===== config.mk =====
export PLATFORM = ihp-sg13g2
export DESIGN_NAME = arbiter_1_to_n_response_memory
export DESIGN_NICKNAME = d
export VERILOG_FILES = /design/src/rtl/arbiter_1_to_n_response_memory.sv
export SDC_FILE = /design/constraint.sdc
export NUM_CORES = 2
export LEC_CHECK = 0
export ABC_AREA = 1
export BUFFER_PORTS_ARGS = -buffer_cell sg13g2_buf_2
export CORE_ASPECT_RATIO = 0.9
export CORE_MARGIN = 30
export CORE_UTILIZATION = 60
export CTS_CLUSTER_DIAMETER = 120
export DETAILED_ROUTE_END_ITERATION = 8
export PLACE_DENSITY = 0.83
export SYNTH_ARGS = -nofsm -noshare
export SYNTH_HDL_FRONTEND = slang
export SYNTH_HIERARCHICAL = 1
export SYNTH_SLANG_ARGS = --single-unit
export TNS_END_PERCENT = 30

===== constraint.sdc =====
create_clock -name ap_clk -period 2 [get_ports ap_clk]
set_input_delay 0.4 -clock ap_clk [delete_from_list [all_inputs] [get_ports ap_clk]]
set_output_delay 0.4 -clock ap_clk [all_outputs]
set_load 0.05 [all_outputs]

===== src/rtl/arbiter_1_to_n_response_memory.sv =====
// Return-path demultiplexer: one memory response stream fanned out by
// destination index into per-receiver FIFOs, each drained by its own rd_en.

package arbiter_1_to_n_response_memory_pkg;
   typedef struct packed {
      logic [7:0] id_module;
   } MemoryPacketRouteAddress;

   typedef struct packed {
      MemoryPacketRouteAddress from;
      MemoryPacketRouteAddress to;
   } MemoryPacketRoute;

   typedef struct packed {
      MemoryPacketRoute route;
   } MemoryPacketMeta;

   typedef struct packed {
      MemoryPacketMeta meta;
      logic [31:0]     data;
   } MemoryPacketResponsePayload;

   typedef struct packed {
      logic                       valid;
      MemoryPacketResponsePayload payload;
   } MemoryPacketResponse;

   typedef struct packed {
      logic empty;
      logic prog_full;
   } FIFOStateSignalsOutput;

   typedef struct packed {
      logic rd_en;
   } FIFOStateSignalsInput;
endpackage

// Synchronous FIFO with registered read data and a one-cycle reset-busy flag.
module arbiter_1_to_n_response_memory_fifo #(
   parameter int unsigned WIDTH  = 8,
   parameter int unsigned DEPTH  = 16,
   parameter int unsigned THRESH = 12
) (
   input  logic             clk,
   input  logic             rst,
   input  logic             wr_en,
   input  logic [WIDTH-1:0] din,
   input  logic             rd_en,
   output logic [WIDTH-1:0] dout,
   output logic             dout_valid,
   output logic             empty,
   output logic             prog_full,
   output logic             rst_busy
);
   localparam int unsigned AW       = $clog2(DEPTH);
   localparam logic [AW:0] DEPTH_C  = (AW+1)'(DEPTH);
   localparam logic [AW:0] THRESH_C = (AW+1)'(THRESH);

   logic [WIDTH-1:0] r_mem [DEPTH];
   logic [AW-1:0]    r_wr_ptr;
   logic [AW-1:0]    r_rd_ptr;
   logic [AW:0]      r_count;
   logic             w_full;
   logic             w_push;
   logic             w_pop;

   assign w_full    = (r_count == DEPTH_C);
   assign empty     = (r_count == '0);
   assign prog_full = (r_count >= THRESH_C);
   assign w_push    = wr_en & ~w_full & ~rst_busy;
   assign w_pop     = rd_en & ~empty;

   // pointer and occupancy tracking
   always_ff @(posedge clk) begin
      if (rst) begin
         r_wr_ptr <= '0;
         r_rd_ptr <= '0;
         r_count  <= '0;
      end else begin
         if (w_push) r_wr_ptr <= r_wr_ptr + 1'b1;
         if (w_pop)  r_rd_ptr <= r_rd_ptr + 1'b1;
         r_count <= r_count + (AW+1)'(w_push) - (AW+1)'(w_pop);
      end
   end

   // storage array, contents are not reset
   always_ff @(posedge clk) begin
      if (w_push) r_mem[r_wr_ptr] <= din;
   end

   // registered read data
   always_ff @(posedge clk) begin
      if (w_pop) dout <= r_mem[r_rd_ptr];
   end

   // read-data qualifier
   always_ff @(posedge clk) begin
      if (rst) dout_valid <= 1'b0;
      else     dout_valid <= w_pop;
   end

   // busy for one cycle past reset so no write lands mid-initialisation
   always_ff @(posedge clk) begin
      rst_busy <= rst;
   end

   a_no_overflow: assert property (@(posedge clk) disable iff (rst) !(wr_en && w_full));
endmodule

module arbiter_1_to_n_response_memory
   import arbiter_1_to_n_response_memory_pkg::*;
#(
   parameter int unsigned NUM_MEMORY_RECEIVER  = 2,
   parameter int unsigned FIFO_RESPONSE_DEPTH  = 32,
   parameter int unsigned PROG_THRESH          = 16,
   parameter int unsigned FIFO_RECEIVER_DEPTH  = 16,
   parameter int unsigned RECEIVER_PROG_THRESH = 12
) (
   input  logic                                            ap_clk,
   input  logic                                            areset,
   input  MemoryPacketResponse                             response_in,
   output FIFOStateSignalsOutput                           fifo_response_signals_out,
   input  FIFOStateSignalsInput  [NUM_MEMORY_RECEIVER-1:0] fifo_response_signals_in,
   output MemoryPacketResponse   [NUM_MEMORY_RECEIVER-1:0] response_out,
   output FIFOStateSignalsOutput [NUM_MEMORY_RECEIVER-1:0] fifo_response_signals_out_rx,
   output logic                                            dest_error_out,
   output logic [15:0]                                     drop_count_out,
   output logic                                            fifo_setup_signal
);
   localparam int unsigned    IDX_W = $clog2(NUM_MEMORY_RECEIVER);
   localparam int unsigned    PW    = $bits(MemoryPacketResponsePayload);
   localparam logic [IDX_W:0] NRX   = (IDX_W+1)'(NUM_MEMORY_RECEIVER);

   logic                             r_rst;
   logic                             w_rst;
   logic                             r_in_valid;
   MemoryPacketResponsePayload       r_in_payload;
   logic                             w_in_rd_en;
   MemoryPacketResponsePayload       w_in_dout;
   logic                             w_in_dout_valid;
   logic                             w_in_empty;
   logic                             w_in_prog_full;
   logic                             w_in_busy;
   logic                             r_dmx_valid;
   logic [IDX_W-1:0]                 r_dmx_idx;
   MemoryPacketResponsePayload       r_dmx_payload;
   logic                             w_drop;
   logic [NUM_MEMORY_RECEIVER-1:0]   r_rd_en;
   logic [NUM_MEMORY_RECEIVER-1:0]   w_rx_wr_en;
   logic [NUM_MEMORY_RECEIVER-1:0]   w_rx_rd_en;
   logic [NUM_MEMORY_RECEIVER-1:0]   w_rx_empty;
   logic [NUM_MEMORY_RECEIVER-1:0]   w_rx_prog_full;
   logic [NUM_MEMORY_RECEIVER-1:0]   w_rx_dout_valid;
   logic [NUM_MEMORY_RECEIVER-1:0]   w_rx_busy;
   MemoryPacketResponsePayload       w_rx_dout [NUM_MEMORY_RECEIVER];

   // areset acts immediately and is held one extra cycle by its registered copy
   assign w_rst = areset | r_rst;

   // registered copy of the external reset
   always_ff @(posedge ap_clk) begin
      r_rst <= areset;
   end

   // head destination is unknown before the pop, so any full-ish receiver stalls all
   assign w_in_rd_en = ~w_in_empty & ~(|w_rx_prog_full);
   assign w_drop     = r_dmx_valid & ({1'b0, r_dmx_idx} >= NRX);

   // input capture stage; traffic is refused while FIFOs initialise
   always_ff @(posedge ap_clk) begin
      r_in_payload <= response_in.payload;
      if (w_rst) r_in_valid <= 1'b0;
      else       r_in_valid <= response_in.valid & ~fifo_setup_signal;
   end

   arbiter_1_to_n_response_memory_fifo #(
      .WIDTH (PW),
      .DEPTH (FIFO_RESPONSE_DEPTH),
      .THRESH(PROG_THRESH)
   ) u_in_fifo (
      .clk       (ap_clk),
      .rst       (w_rst),
      .wr_en     (r_in_valid),
      .din       (r_in_payload),
      .rd_en     (w_in_rd_en),
      .dout      (w_in_dout),
      .dout_valid(w_in_dout_valid),
      .empty     (w_in_empty),
      .prog_full (w_in_prog_full),
      .rst_busy  (w_in_busy)
   );

   // demux stage: popped entry registered with its decoded destination
   always_ff @(posedge ap_clk) begin
      r_dmx_idx     <= w_in_dout.meta.route.to.id_module[IDX_W-1:0];
      r_dmx_payload <= w_in_dout;
      if (w_rst) r_dmx_valid <= 1'b0;
      else       r_dmx_valid <= w_in_dout_valid;
   end

   // out-of-range destinations are dropped, flagged and counted
   always_ff @(posedge ap_clk) begin
      if (w_rst) begin
         dest_error_out <= 1'b0;
         drop_count_out <= '0;
      end else if (w_drop) begin
         dest_error_out <= 1'b1;
         if (drop_count_out != '1) drop_count_out <= drop_count_out + 16'd1;
      end
   end

   // per-receiver write select and read gating
   always_comb begin
      w_rx_wr_en = '0;
      w_rx_rd_en = '0;
      for (int unsigned i = 0; i < NUM_MEMORY_RECEIVER; i++) begin
         w_rx_wr_en[i] = r_dmx_valid & (r_dmx_idx == IDX_W'(i));
         w_rx_rd_en[i] = r_rd_en[i] & ~w_rx_empty[i];
      end
   end

   for (genvar g = 0; g < NUM_MEMORY_RECEIVER; g++) begin : g_rx
      arbiter_1_to_n_response_memory_fifo #(
         .WIDTH (PW),
         .DEPTH (FIFO_RECEIVER_DEPTH),
         .THRESH(RECEIVER_PROG_THRESH)
      ) u_rx_fifo (
         .clk       (ap_clk),
         .rst       (w_rst),
         .wr_en     (w_rx_wr_en[g]),
         .din       (r_dmx_payload),
         .rd_en     (w_rx_rd_en[g]),
         .dout      (w_rx_dout[g]),
         .dout_valid(w_rx_dout_valid[g]),
         .empty     (w_rx_empty[g]),
         .prog_full (w_rx_prog_full[g]),
         .rst_busy  (w_rx_busy[g])
      );
   end

   // per-receiver output register, status register and rd_en capture
   always_ff @(posedge ap_clk) begin
      for (int unsigned i = 0; i < NUM_MEMORY_RECEIVER; i++) begin
         response_out[i].payload <= w_rx_dout[i];
         if (w_rst) begin
            response_out[i].valid           <= 1'b0;
            fifo_response_signals_out_rx[i] <= '{empty: 1'b1, prog_full: 1'b0};
            r_rd_en[i]                      <= 1'b0;
         end else begin
            response_out[i].valid           <= w_rx_dout_valid[i];
            fifo_response_signals_out_rx[i] <= '{empty: w_rx_empty[i], prog_full: w_rx_prog_full[i]};
            r_rd_en[i]                      <= fifo_response_signals_in[i].rd_en;
         end
      end
   end

   // upstream status and FIFO initialisation flag
   always_ff @(posedge ap_clk) begin
      if (w_rst) begin
         fifo_response_signals_out <= '{empty: 1'b1, prog_full: 1'b0};
         fifo_setup_signal         <= 1'b1;
      end else begin
         fifo_response_signals_out <= '{empty: w_in_empty, prog_full: w_in_prog_full};
         fifo_setup_signal         <= w_in_busy | (|w_rx_busy);
      end
   end
endmodule


===== ihp-sg13g2_excerpts/config.mk =====
# From ihp-sg13g2/config.mk (excerpt)
# A value set with ?= is a default, which the design's own settings replace.
export DONT_USE_CELLS += \
sg13g2_lgcp_1 \
sg13g2_sighold \
sg13g2_slgcp_1 \
sg13g2_dfrbp_2
export IO_PLACER_V ?= Metal2
export IO_PLACER_H ?= Metal3
export CORE_MARGIN ?= 17.5
export PLACE_DENSITY ?= 0.65
export MIN_ROUTING_LAYER    ?= Metal2
export MAX_ROUTING_LAYER    ?= Metal5

===== ihp-sg13g2_excerpts/tech.lef =====
# From ihp-sg13g2/lef/sg13g2_tech.lef (excerpt)
LAYER Metal1
  TYPE ROUTING ;
  DIRECTION HORIZONTAL ;
  PITCH 0.42 ;
  WIDTH 0.16 ;
END Metal1
LAYER Metal2
  TYPE ROUTING ;
  DIRECTION VERTICAL ;
  PITCH 0.48 ;
  WIDTH 0.20 ;
END Metal2
LAYER Metal3
  TYPE ROUTING ;
  DIRECTION HORIZONTAL ;
  PITCH 0.42 ;
  WIDTH 0.20 ;
END Metal3
LAYER Metal4
  TYPE ROUTING ;
  DIRECTION VERTICAL ;
  PITCH 0.48 ;
  WIDTH 0.20 ;
END Metal4
LAYER Metal5
  TYPE ROUTING ;
  DIRECTION HORIZONTAL ;
  PITCH 0.42 ;
  WIDTH 0.20 ;
END Metal5
# From ihp-sg13g2/lef/sg13g2_stdcell.lef (excerpt)
SITE CoreSite
  CLASS CORE ;
  SIZE 0.48 BY 3.78 ;
END CoreSite

===== ihp-sg13g2_excerpts/setRC.tcl =====
# From ihp-sg13g2/setRC.tcl (excerpt)
# Resistance in kohm and capacitance in pF, per um of wire. Final timing uses extracted values instead.
set_layer_rc -layer Metal2 -resistance 2.53519E-03 -capacitance 1.69121E-04
set_layer_rc -layer Metal3 -resistance 1.54329E-03 -capacitance 1.82832E-04
set_layer_rc -layer Metal4 -resistance 6.31424E-04 -capacitance 1.66454E-04
set_layer_rc -layer Metal5 -resistance 6.84051E-04 -capacitance 8.57431E-05
set_wire_rc -signal -resistance 2.07259E-03 -capacitance 1.73072E-04
set_wire_rc -clock -resistance 2.48603E-03 -capacitance 1.44812E-04

===== ihp-sg13g2_excerpts/cells.lib =====
/* Excerpt of the cell library that the flow read, with its values unchanged. Cells: for some kinds
   of gate, the type with the most total area after synthesis. Some cells of the worst setup path
   after synthesis are included. Delay tables are given for some arcs of that path, cut to the rows
   and columns near its slews and loads. The other tables are samples, cut to their first index
   points. Other cells, attributes and tables are omitted. */
/* ihp-sg13g2/lib/sg13g2_stdcell_typ_1p20V_25C.lib */
library (sg13g2_stdcell_typ_1p20V_25C) {
  delay_model : table_lookup;
  capacitive_load_unit (1,pf);
  leakage_power_unit : "1pW";
  time_unit : "1ns";
  voltage_unit : "1V";
  nom_temperature : 25;
  nom_voltage : 1.2;
  operating_conditions (sg13g2_stdcell_typ_1p20V_25C) {
    process : 1;
    temperature : 25;
    voltage : 1.2;
  }
  lu_table_template (TIMING_DELAY_7x7ds1) {
    variable_1 : input_net_transition;
    variable_2 : total_output_net_capacitance;
  }
  power_lut_template (passive_POWER_7x1ds1) {
    variable_1 : input_transition_time;
  }
  cell (sg13g2_a21oi_2) {
    area : 14.5152;
    pin (Y) {
      direction : "output";
      function : "!((A1*A2)+B1)";
      timing () {
        related_pin : "A1";
        timing_sense : negative_unate;
        timing_type : combinational;
        cell_rise (TIMING_DELAY_7x7ds1) {
          index_1 ("0.0186, 0.0966");
          index_2 ("0.001, 0.0468, 0.078");
          values ( \
            "0.0426892, 0.17852, 0.269002", \
            "0.0672979, 0.210893, 0.301835" \
          );
        }
      }
    }
    pin (A1) {
      direction : "input";
      capacitance : 0.00581304;
    }
    pin (A2) {
      direction : "input";
      capacitance : 0.00608028;
    }
    pin (B1) {
      direction : "input";
      capacitance : 0.00564011;
    }
  }
  cell (sg13g2_buf_8) {
    area : 23.5872;
    pin (X) {
      direction : "output";
      function : "A";
      timing () {
        related_pin : "A";
        timing_sense : positive_unate;
        timing_type : combinational;
        cell_rise (TIMING_DELAY_7x7ds1) {
          index_1 ("0.0186, 0.0966, 0.174");
          index_2 ("0.001, 0.1872, 0.312");
          values ( \
            "0.0558704, 0.128711, 0.172578", \
            "0.0936785, 0.167695, 0.211413", \
            "0.118276, 0.194256, 0.23788" \
          );
        }
      }
    }
    pin (A) {
      direction : "input";
      capacitance : 0.00856578;
    }
  }
  cell (sg13g2_dfrbpq_1) {
    area : 48.9888;
    cell_leakage_power : 510.516;
    pin (Q) {
      direction : "output";
      function : "IQ";
      timing () {
        related_pin : "CLK";
        timing_sense : non_unate;
        timing_type : rising_edge;
        cell_rise (TIMING_DELAY_7x7ds1) {
          index_1 ("0.0186, 0.0966, 0.174");
          index_2 ("0.001, 0.0234");
          values ( \
            "0.156312, 0.221556", \
            "0.193883, 0.259702", \
            "0.219552, 0.28525" \
          );
        }
      }
    }
    pin (CLK) {
      direction : "input";
      capacitance : 0.00276968;
      internal_power () {
        rise_power (passive_POWER_7x1ds1) {
          index_1 ("0.0186, 0.0966, 0.174");
          values ( \
            "0.0110468, 0.0106605, 0.0106869" \
          );
        }
      }
    }
    pin (D) {
      direction : "input";
      capacitance : 0.00141962;
    }
    pin (RESET_B) {
      direction : "input";
      capacitance : 0.00508666;
    }
    ff (IQ,IQN) {
      clear : "RESET_B'";
      clocked_on : "CLK";
      next_state : "D";
    }
  }
  cell (sg13g2_nand2_1) {
    area : 7.2576;
    cell_leakage_power : 81.2456;
    pin (Y) {
      direction : "output";
      function : "!(A*B)";
    }
    pin (A) {
      direction : "input";
      capacitance : 0.00288593;
    }
    pin (B) {
      direction : "input";
      capacitance : 0.00297812;
    }
  }
  cell (sg13g2_nand2_2) {
    area : 10.8864;
    pin (Y) {
      direction : "output";
      function : "!(A*B)";
      timing () {
        related_pin : "A";
        timing_sense : negative_unate;
        timing_type : combinational;
        cell_rise (TIMING_DELAY_7x7ds1) {
          index_1 ("0.0186, 0.0966");
          index_2 ("0.001, 0.0468");
          values ( \
            "0.0204448, 0.0866931", \
            "0.0389719, 0.129352" \
          );
        }
      }
    }
    pin (A) {
      direction : "input";
      capacitance : 0.00559162;
    }
    pin (B) {
      direction : "input";
      capacitance : 0.00571313;
    }
  }
  cell (sg13g2_nor2b_2) {
    area : 12.7008;
    pin (Y) {
      direction : "output";
      function : "!(A+!B_N)";
      timing () {
        related_pin : "B_N";
        timing_sense : positive_unate;
        timing_type : combinational;
        cell_rise (TIMING_DELAY_7x7ds1) {
          index_1 ("0.0966, 0.174, 0.3294");
          index_2 ("0.001, 0.0468");
          values ( \
            "0.116584, 0.252127", \
            "0.14183, 0.278166", \
            "0.178896, 0.316831" \
          );
        }
      }
    }
    pin (A) {
      direction : "input";
      capacitance : 0.00567165;
    }
    pin (B_N) {
      direction : "input";
      capacitance : 0.00268047;
    }
  }
  cell (sg13g2_nor3_1) {
    area : 9.072;
    pin (Y) {
      direction : "output";
      function : "!(A+B+C)";
      timing () {
        related_pin : "A";
        timing_sense : negative_unate;
        timing_type : combinational;
        cell_rise (TIMING_DELAY_7x7ds1) {
          index_1 ("0.0186, 0.0966");
          index_2 ("0.001, 0.0234");
          values ( \
            "0.0767666, 0.275602", \
            "0.10234, 0.302984" \
          );
        }
      }
    }
    pin (A) {
      direction : "input";
      capacitance : 0.00301098;
    }
    pin (B) {
      direction : "input";
      capacitance : 0.00302226;
    }
    pin (C) {
      direction : "input";
      capacitance : 0.00289876;
    }
  }
  cell (sg13g2_o21ai_1) {
    area : 9.072;
    cell_leakage_power : 126.64;
    pin (Y) {
      direction : "output";
      function : "!((A1+A2)*B1)";
    }
    pin (A1) {
      direction : "input";
      capacitance : 0.00337155;
    }
    pin (A2) {
      direction : "input";
      capacitance : 0.0033406;
    }
    pin (B1) {
      direction : "input";
      capacitance : 0.00320963;
    }
  }
}

* The excerpt's cells in the synthesized netlist
** Instances and area
- dfrbpq_1 :: number 3470, area of all instances 169991.1 µm²
- o21ai_1 :: number 3169, area of all instances 28749.2 µm²
- nand2_1 :: number 3547, area of all instances 25742.7 µm²
- buf_8 :: number 216, area of all instances 5094.8 µm²
- a21oi_2 :: number 163, area of all instances 2366.0 µm²
- nand2_2 :: number 53, area of all instances 577.0 µm²
- nor3_1 :: number 40, area of all instances 362.9 µm²
- nor2b_2 :: number 18, area of all instances 228.6 µm²
- other types (26) :: number 6434, area of all instances 61846.4 µm²
- total :: number 17110, area of all instances 294958.7 µm²

* Slew, load and delay along the worst setup path after synthesis
Ideal clock, no wire load.
** Launch
- Kind :: flip-flop to flip-flop
- Clock arrival at the launching flip-flop :: 0.0000 ns
** Arcs
- dfrbpq_1 :: arc CLK->Q, edges rise->rise, input slew 0.0000 ns, output load 0.0087 pF, cell delay 0.1698 ns, arrival at the output 0.1698 ns
- buf_8 :: arc A->X, edges rise->rise, input slew 0.0467 ns, output load 0.0195 pF, cell delay 0.0768 ns, arrival at the output 0.2466 ns
- nor2_2 :: arc B->Y, edges rise->fall, input slew 0.0246 ns, output load 0.0112 pF, cell delay 0.0346 ns, arrival at the output 0.2812 ns
- nand2_2 :: arc B->Y, edges fall->rise, input slew 0.0382 ns, output load 0.0088 pF, cell delay 0.0426 ns, arrival at the output 0.3238 ns
- nor2_2 :: arc B->Y, edges rise->fall, input slew 0.0346 ns, output load 0.0108 pF, cell delay 0.0376 ns, arrival at the output 0.3614 ns
- nor3_1 :: arc A->Y, edges fall->rise, input slew 0.0288 ns, output load 0.0087 pF, cell delay 0.1484 ns, arrival at the output 0.5098 ns
- nor2b_2 :: arc B_N->Y, edges rise->rise, input slew 0.1497 ns, output load 0.0039 pF, cell delay 0.1424 ns, arrival at the output 0.6522 ns
- buf_4 :: arc A->X, edges rise->rise, input slew 0.0375 ns, output load 0.0132 pF, cell delay 0.0910 ns, arrival at the output 0.7431 ns
- nand2_2 :: arc A->Y, edges rise->fall, input slew 0.0315 ns, output load 0.0248 pF, cell delay 0.0852 ns, arrival at the output 0.8284 ns
- a21oi_2 :: arc A1->Y, edges fall->rise, input slew 0.0856 ns, output load 0.0116 pF, cell delay 0.0970 ns, arrival at the output 0.9253 ns
- nand2_2 :: arc A->Y, edges rise->fall, input slew 0.0779 ns, output load 0.0086 pF, cell delay 0.0631 ns, arrival at the output 0.9884 ns
- nand2_2 :: arc A->Y, edges fall->rise, input slew 0.0482 ns, output load 0.0095 pF, cell delay 0.0416 ns, arrival at the output 1.0300 ns
- nand3_1 :: arc A->Y, edges rise->fall, input slew 0.0388 ns, output load 0.0057 pF, cell delay 0.0797 ns, arrival at the output 1.1096 ns
- nand2_1 :: arc A->Y, edges fall->rise, input slew 0.0752 ns, output load 0.0057 pF, cell delay 0.0546 ns, arrival at the output 1.1643 ns
- nand2_2 :: arc A->Y, edges rise->fall, input slew 0.0442 ns, output load 0.0026 pF, cell delay 0.0385 ns, arrival at the output 1.2027 ns
- nor2b_2 :: arc B_N->Y, edges fall->fall, input slew 0.0332 ns, output load 0.0014 pF, cell delay 0.0775 ns, arrival at the output 1.2802 ns
** End of the path
- Arrival time :: 1.2802 ns
- Data required time :: 1.8820 ns
- Path slack :: 0.6018 ns

==> flow_metrics.py <==
metrics = {
    "run_status": {
        "outcome": "completed",
    },
    "synth": {
        "ys_warn_count": 6,
        "synth_comb_area_leader": "simple AND/OR/NAND/NOR gates",
        "netlist_area_mm2": 0.2950,
        "yosysTopAreaCellShare_pct": 57.63,
        "synth_cell_types": 34,
        "syn_avg_cell_area_um2": 17.24,
        "yosys.area.top_type": "dfrbpq_1",
        "synth.most_common_cell": "nand2_1",
        "synth-compound-area-share_pct": 14.52,
        "ys_seq_elements": 3470,
        "synthTopCellsByArea": "dfrbpq_1 (58%), o21ai_1 (9.7%), nand2_1 (8.7%)",
        "synth_common_cells": "nand2_1 (3547), dfrbpq_1 (3470), o21ai_1 (3169), nand3_1 (1690), nand2b_1 (1019)",
        "synth_mux_area_share_pct": 0,
        "netlist_instances": 17110,
        "seq_area_frac_synth_pct": 57.63,
        "ys.flop_type": "dfrbpq_1",
        "synth_simple_gate_area_share_pct": 18.85,
        "synth_xor_area_share_pct": 0.05413,
    },
    "drt": {
        "dr.first_iter.drc_count": 10470,
        "wl_metal4_um": 53010,
        "via_count": 137300,
        "vias_per_cell": 6.137,
        "routed_wl_um": 676000,
        "wl_metal2_um": 327300,
        "wire_per_inst_um": 30.22,
        "firstDrtPassIters": 6,
        "ant_nets": 0,
        "wl_metal3_um": 294300,
        "drc_errors": 0,
    },
    "setup_path": {
        "r2r_slack_ns": 0.05,
        "required_ns": 2.34,
        "timing.rr.start": "u_in_fifo/r_rd_ptr[3]$_SDFFE_PP0P_",
        "rr_worst_depth": 7,
        "worst_setup_path_start_kind": "flip-flop",
        "arrival_ns": 2.30,
        "path_buf_inv": 3,
        "cp_max_fo": 8,
        "r2r_end": "u_in_fifo/dout[42]$_DFFE_PP_",
        "cp-endpoint": "u_in_fifo/dout[42]$_DFFE_PP_",
        "crit_path_start": "u_in_fifo/r_rd_ptr[3]$_SDFFE_PP0P_",
        "critPathTopFamily": "buffers and inverters",
        "slowest_delay_ns": 0.40,
        "crit_top_cell": "nand3_1",
        "path_cells": "inv_1 > buf_2 > buf_1 > nand3_1 > nand3_1 > nand3_1 > o21ai_1",
        "path_class": "reg2reg",
        "critical-path-slowest-cell": "dfrbpq_1",
        "end_kind": "flip-flop",
        "crit_cells": 7,
    },
    "cts": {
        "clockBufferDepth": 4,
        "cts_made_buffers": 508,
        "clk_latency_ns": 0.47,
        "cts_tree": "done",
        "cts-root-buf": "buf_16",
        "htree_levels": 6,
        "cts.clk_slew.worst_paths_ns": 0.02,
        "clkSinkCount": 3470,
    },
    "grt": {
        "grt_pass1_vias": 132500,
        "grt_antenna_before_repair": 8,
        "grt_pass1_wl_um": 1001000,
        "grtUsagemetal2_pct": 34.58,
        "use_metal4_pct": 1.155,
        "grt_max_degree": 9,
        "grt_use_total_pct": 14.39,
        "use_metal3_pct": 22.93,
        "top_usage_layer": "Metal2",
        "grt.overflow.total": 0,
    },
    "min_path": {
        "hold_depth": 0,
        "min_path_type": "reg2reg",
    },
    "pwr": {
        "leakage_nw": 11120,
        "swShare_pct": 15.63,
        "intPower_w": 0.1338,
        "p_clk_share_pct": 36.8,
        "ir_worst_vdd_mv": 87.03,
        "comb_power_share_pct": 2.5,
        "power.density_mw_per_mm2": 456.2,
        "p_seq_share_pct": 60.7,
        "p_sw_w": 0.02479,
    },
    "sta": {
        "slew_headroom_pct": 80.00,
        "hold_viol": 0,
        "drv_fanout": 0,
        "timing.final.crit_period_ns": 1.954,
        "final-max-slew-violation-count": 0,
        "setup_viol_count_final": 0,
        "worst_pin_slew_ns": 0.5016,
        "skew_ns": 0.02111,
        "finalCritPeriodShare_pct": 97.69,
        "max_freq_ghz": 0.5118,
        "worst_slack_ns": 0.04628,
    },
    "floorplan": {
        "dieWidth_um": 799.1,
        "taps": 0,
        "start_util_pct": 60.36,
        "num_rows": 175,
        "die_area_mm2": 0.5795,
        "fp.dieH_um": 725.2,
        "design.core.area_mm2": 0.4887,
        "io_pins": 175,
    },
    "final_layout": {
        "area_growth_pct": 17.84,
        "fin_nets": 22410,
        "layout-drive-gt1-share_pct": 7.699,
        "finish.utilization_pct": 71.13,
    },
    "flow_run": {
        "maxCapViolCount": 0,
    },
    "place": {
        "place_worst_setup_slack_ns": -0.2748,
        "port_buffers": 157,
        "gp_congestion": 0.4926,
        "dpl.hpwl_um": 503800,
    },
}
-- power groups by stage --
stage	clock [W]	combinational [W]	sequential (W)
global route	0.0605	0.00439	0.0963
detailed placement	0	0.00366	0.0970
CTS	0.0581	0.00377	0.0963
floorplan	0	0.00240	0.0963
global placement	0	0.00362	0.0970
finish	0.0584	0.00398	0.0962
-- what timing repair did --
item / 4_1_cts / 5_1_grt
resized for setup: 6 / 8
hold endpoints to repair: 52 / 0
setup endpoints to repair: 71 / 58
setup buffers: 0 / 7
pin swaps: 1 / 4
hold buffers: 52 / 0
-- per-layer routing --
metal	vias to the layer above	part of all wire (%)
Metal1	66960	-
Metal2	63620	48
Metal3	6607	44
Metal4	108	7.8
Metal5	-	0.22
-- how the worst min path moves through the flow --
stage / from / end / slack (ns)
3_5_place_dp: g_rx[1].u_rx_fifo/dout[4]$_DFFE_PP_ / response_out[53]$_DFF_P_ / 0.20
2_1_floorplan: g_rx[1].u_rx_fifo/dout[0]$_DFFE_PP_ / response_out[49]$_DFF_P_ / 0.19
6_report: g_rx[0].u_rx_fifo/dout[11]$_DFFE_PP_ / response_out[11]$_DFF_P_ / 0.20
4_1_cts: response_in[25] / r_in_payload[25]$_DFF_P_ / 0.19
5_1_grt: response_in[26] / r_in_payload[26]$_DFF_P_ / 0.20
3_3_place_gp: g_rx[0].u_rx_fifo/dout[20]$_DFFE_PP_ / response_out[20]$_DFF_P_ / 0.20
-- sequential cells by signal, indices dropped and copies added, names as in the netlist, 2 cells and up --
register and flops:
u_in_fifo/dout 48, g_rx.u_rx_fifo/dout_valid 2, g_rx.u_rx_fifo/r_rd_ptr 8, u_in_fifo/r_rd_ptr 5, r_rd_en 2, u_in_fifo/r_mem 1536
fifo_response_signals_out_rx 4, response_out 98, g_rx.u_rx_fifo/r_mem 1536, g_rx.u_rx_fifo/rst_busy 2, u_in_fifo/r_count 6, g_rx.u_rx_fifo/r_wr_ptr 8
g_rx.u_rx_fifo/r_count 10, r_in_payload 48, u_in_fifo/r_wr_ptr 5, r_dmx_payload 48, g_rx.u_rx_fifo/dout 96, fifo_response_signals_out 2
-- cells in the final DEF (no fill, tap or decap), drive strengths merged --
cell,n
a21o,42
a21oi,933
a221oi,53
a22oi,315
and2,57
and3,4
antennanp,5
buf,3332
dfrbpq,3470
dlygate4sd3,52
inv,621
nand2,3600
nand2b,1019
nand3,1690
nand3b,2
nand4,3
nor2,406
nor2b,52
nor3,48
nor4,1
o21ai,3169
tiehi,3470
tielo,17
xnor2,7
xor2,4
-- cells by family after synthesis --
group,count (synthesis)
XOR/XNOR,11
AO/OA/AOI/OAI,4512
flip-flops,3470
other,5
AND/OR/NAND/NOR,6882
buffers and inverters,2230
-- metrics by stage --
step	TNS, ns	area (um2)	hold slack, ns	cells	power [W]
6_report	0	347600	0.2028	22370	0.1586
4_1_cts	0	347500	0.1875	22360	0.1582
3_5_place_dp	-8.896	322900	0.1952	21780	0.1007
3_3_place_gp	-5.573	322900	0.1954	21780	0.1006
2_1_floorplan	0	320200	0.1927	20590	0.09873
5_1_grt	-0.03661	347600	0.1969	22370	0.1612
-- cell type report --
type	instances	area [um2]
Sequential cell	3470	170000
Fill cell	21130	141100
Multi-Input combinational cell	11410	98610
Timing Repair Buffer	2861	26550
Tie cell	3487	25310
Clock buffer	523	23680
Inverter	619	3411
Antenna cell	5	27.22
Clock inverter	2	14.52
No activity file was read; power rests on OpenSTA's default activity.
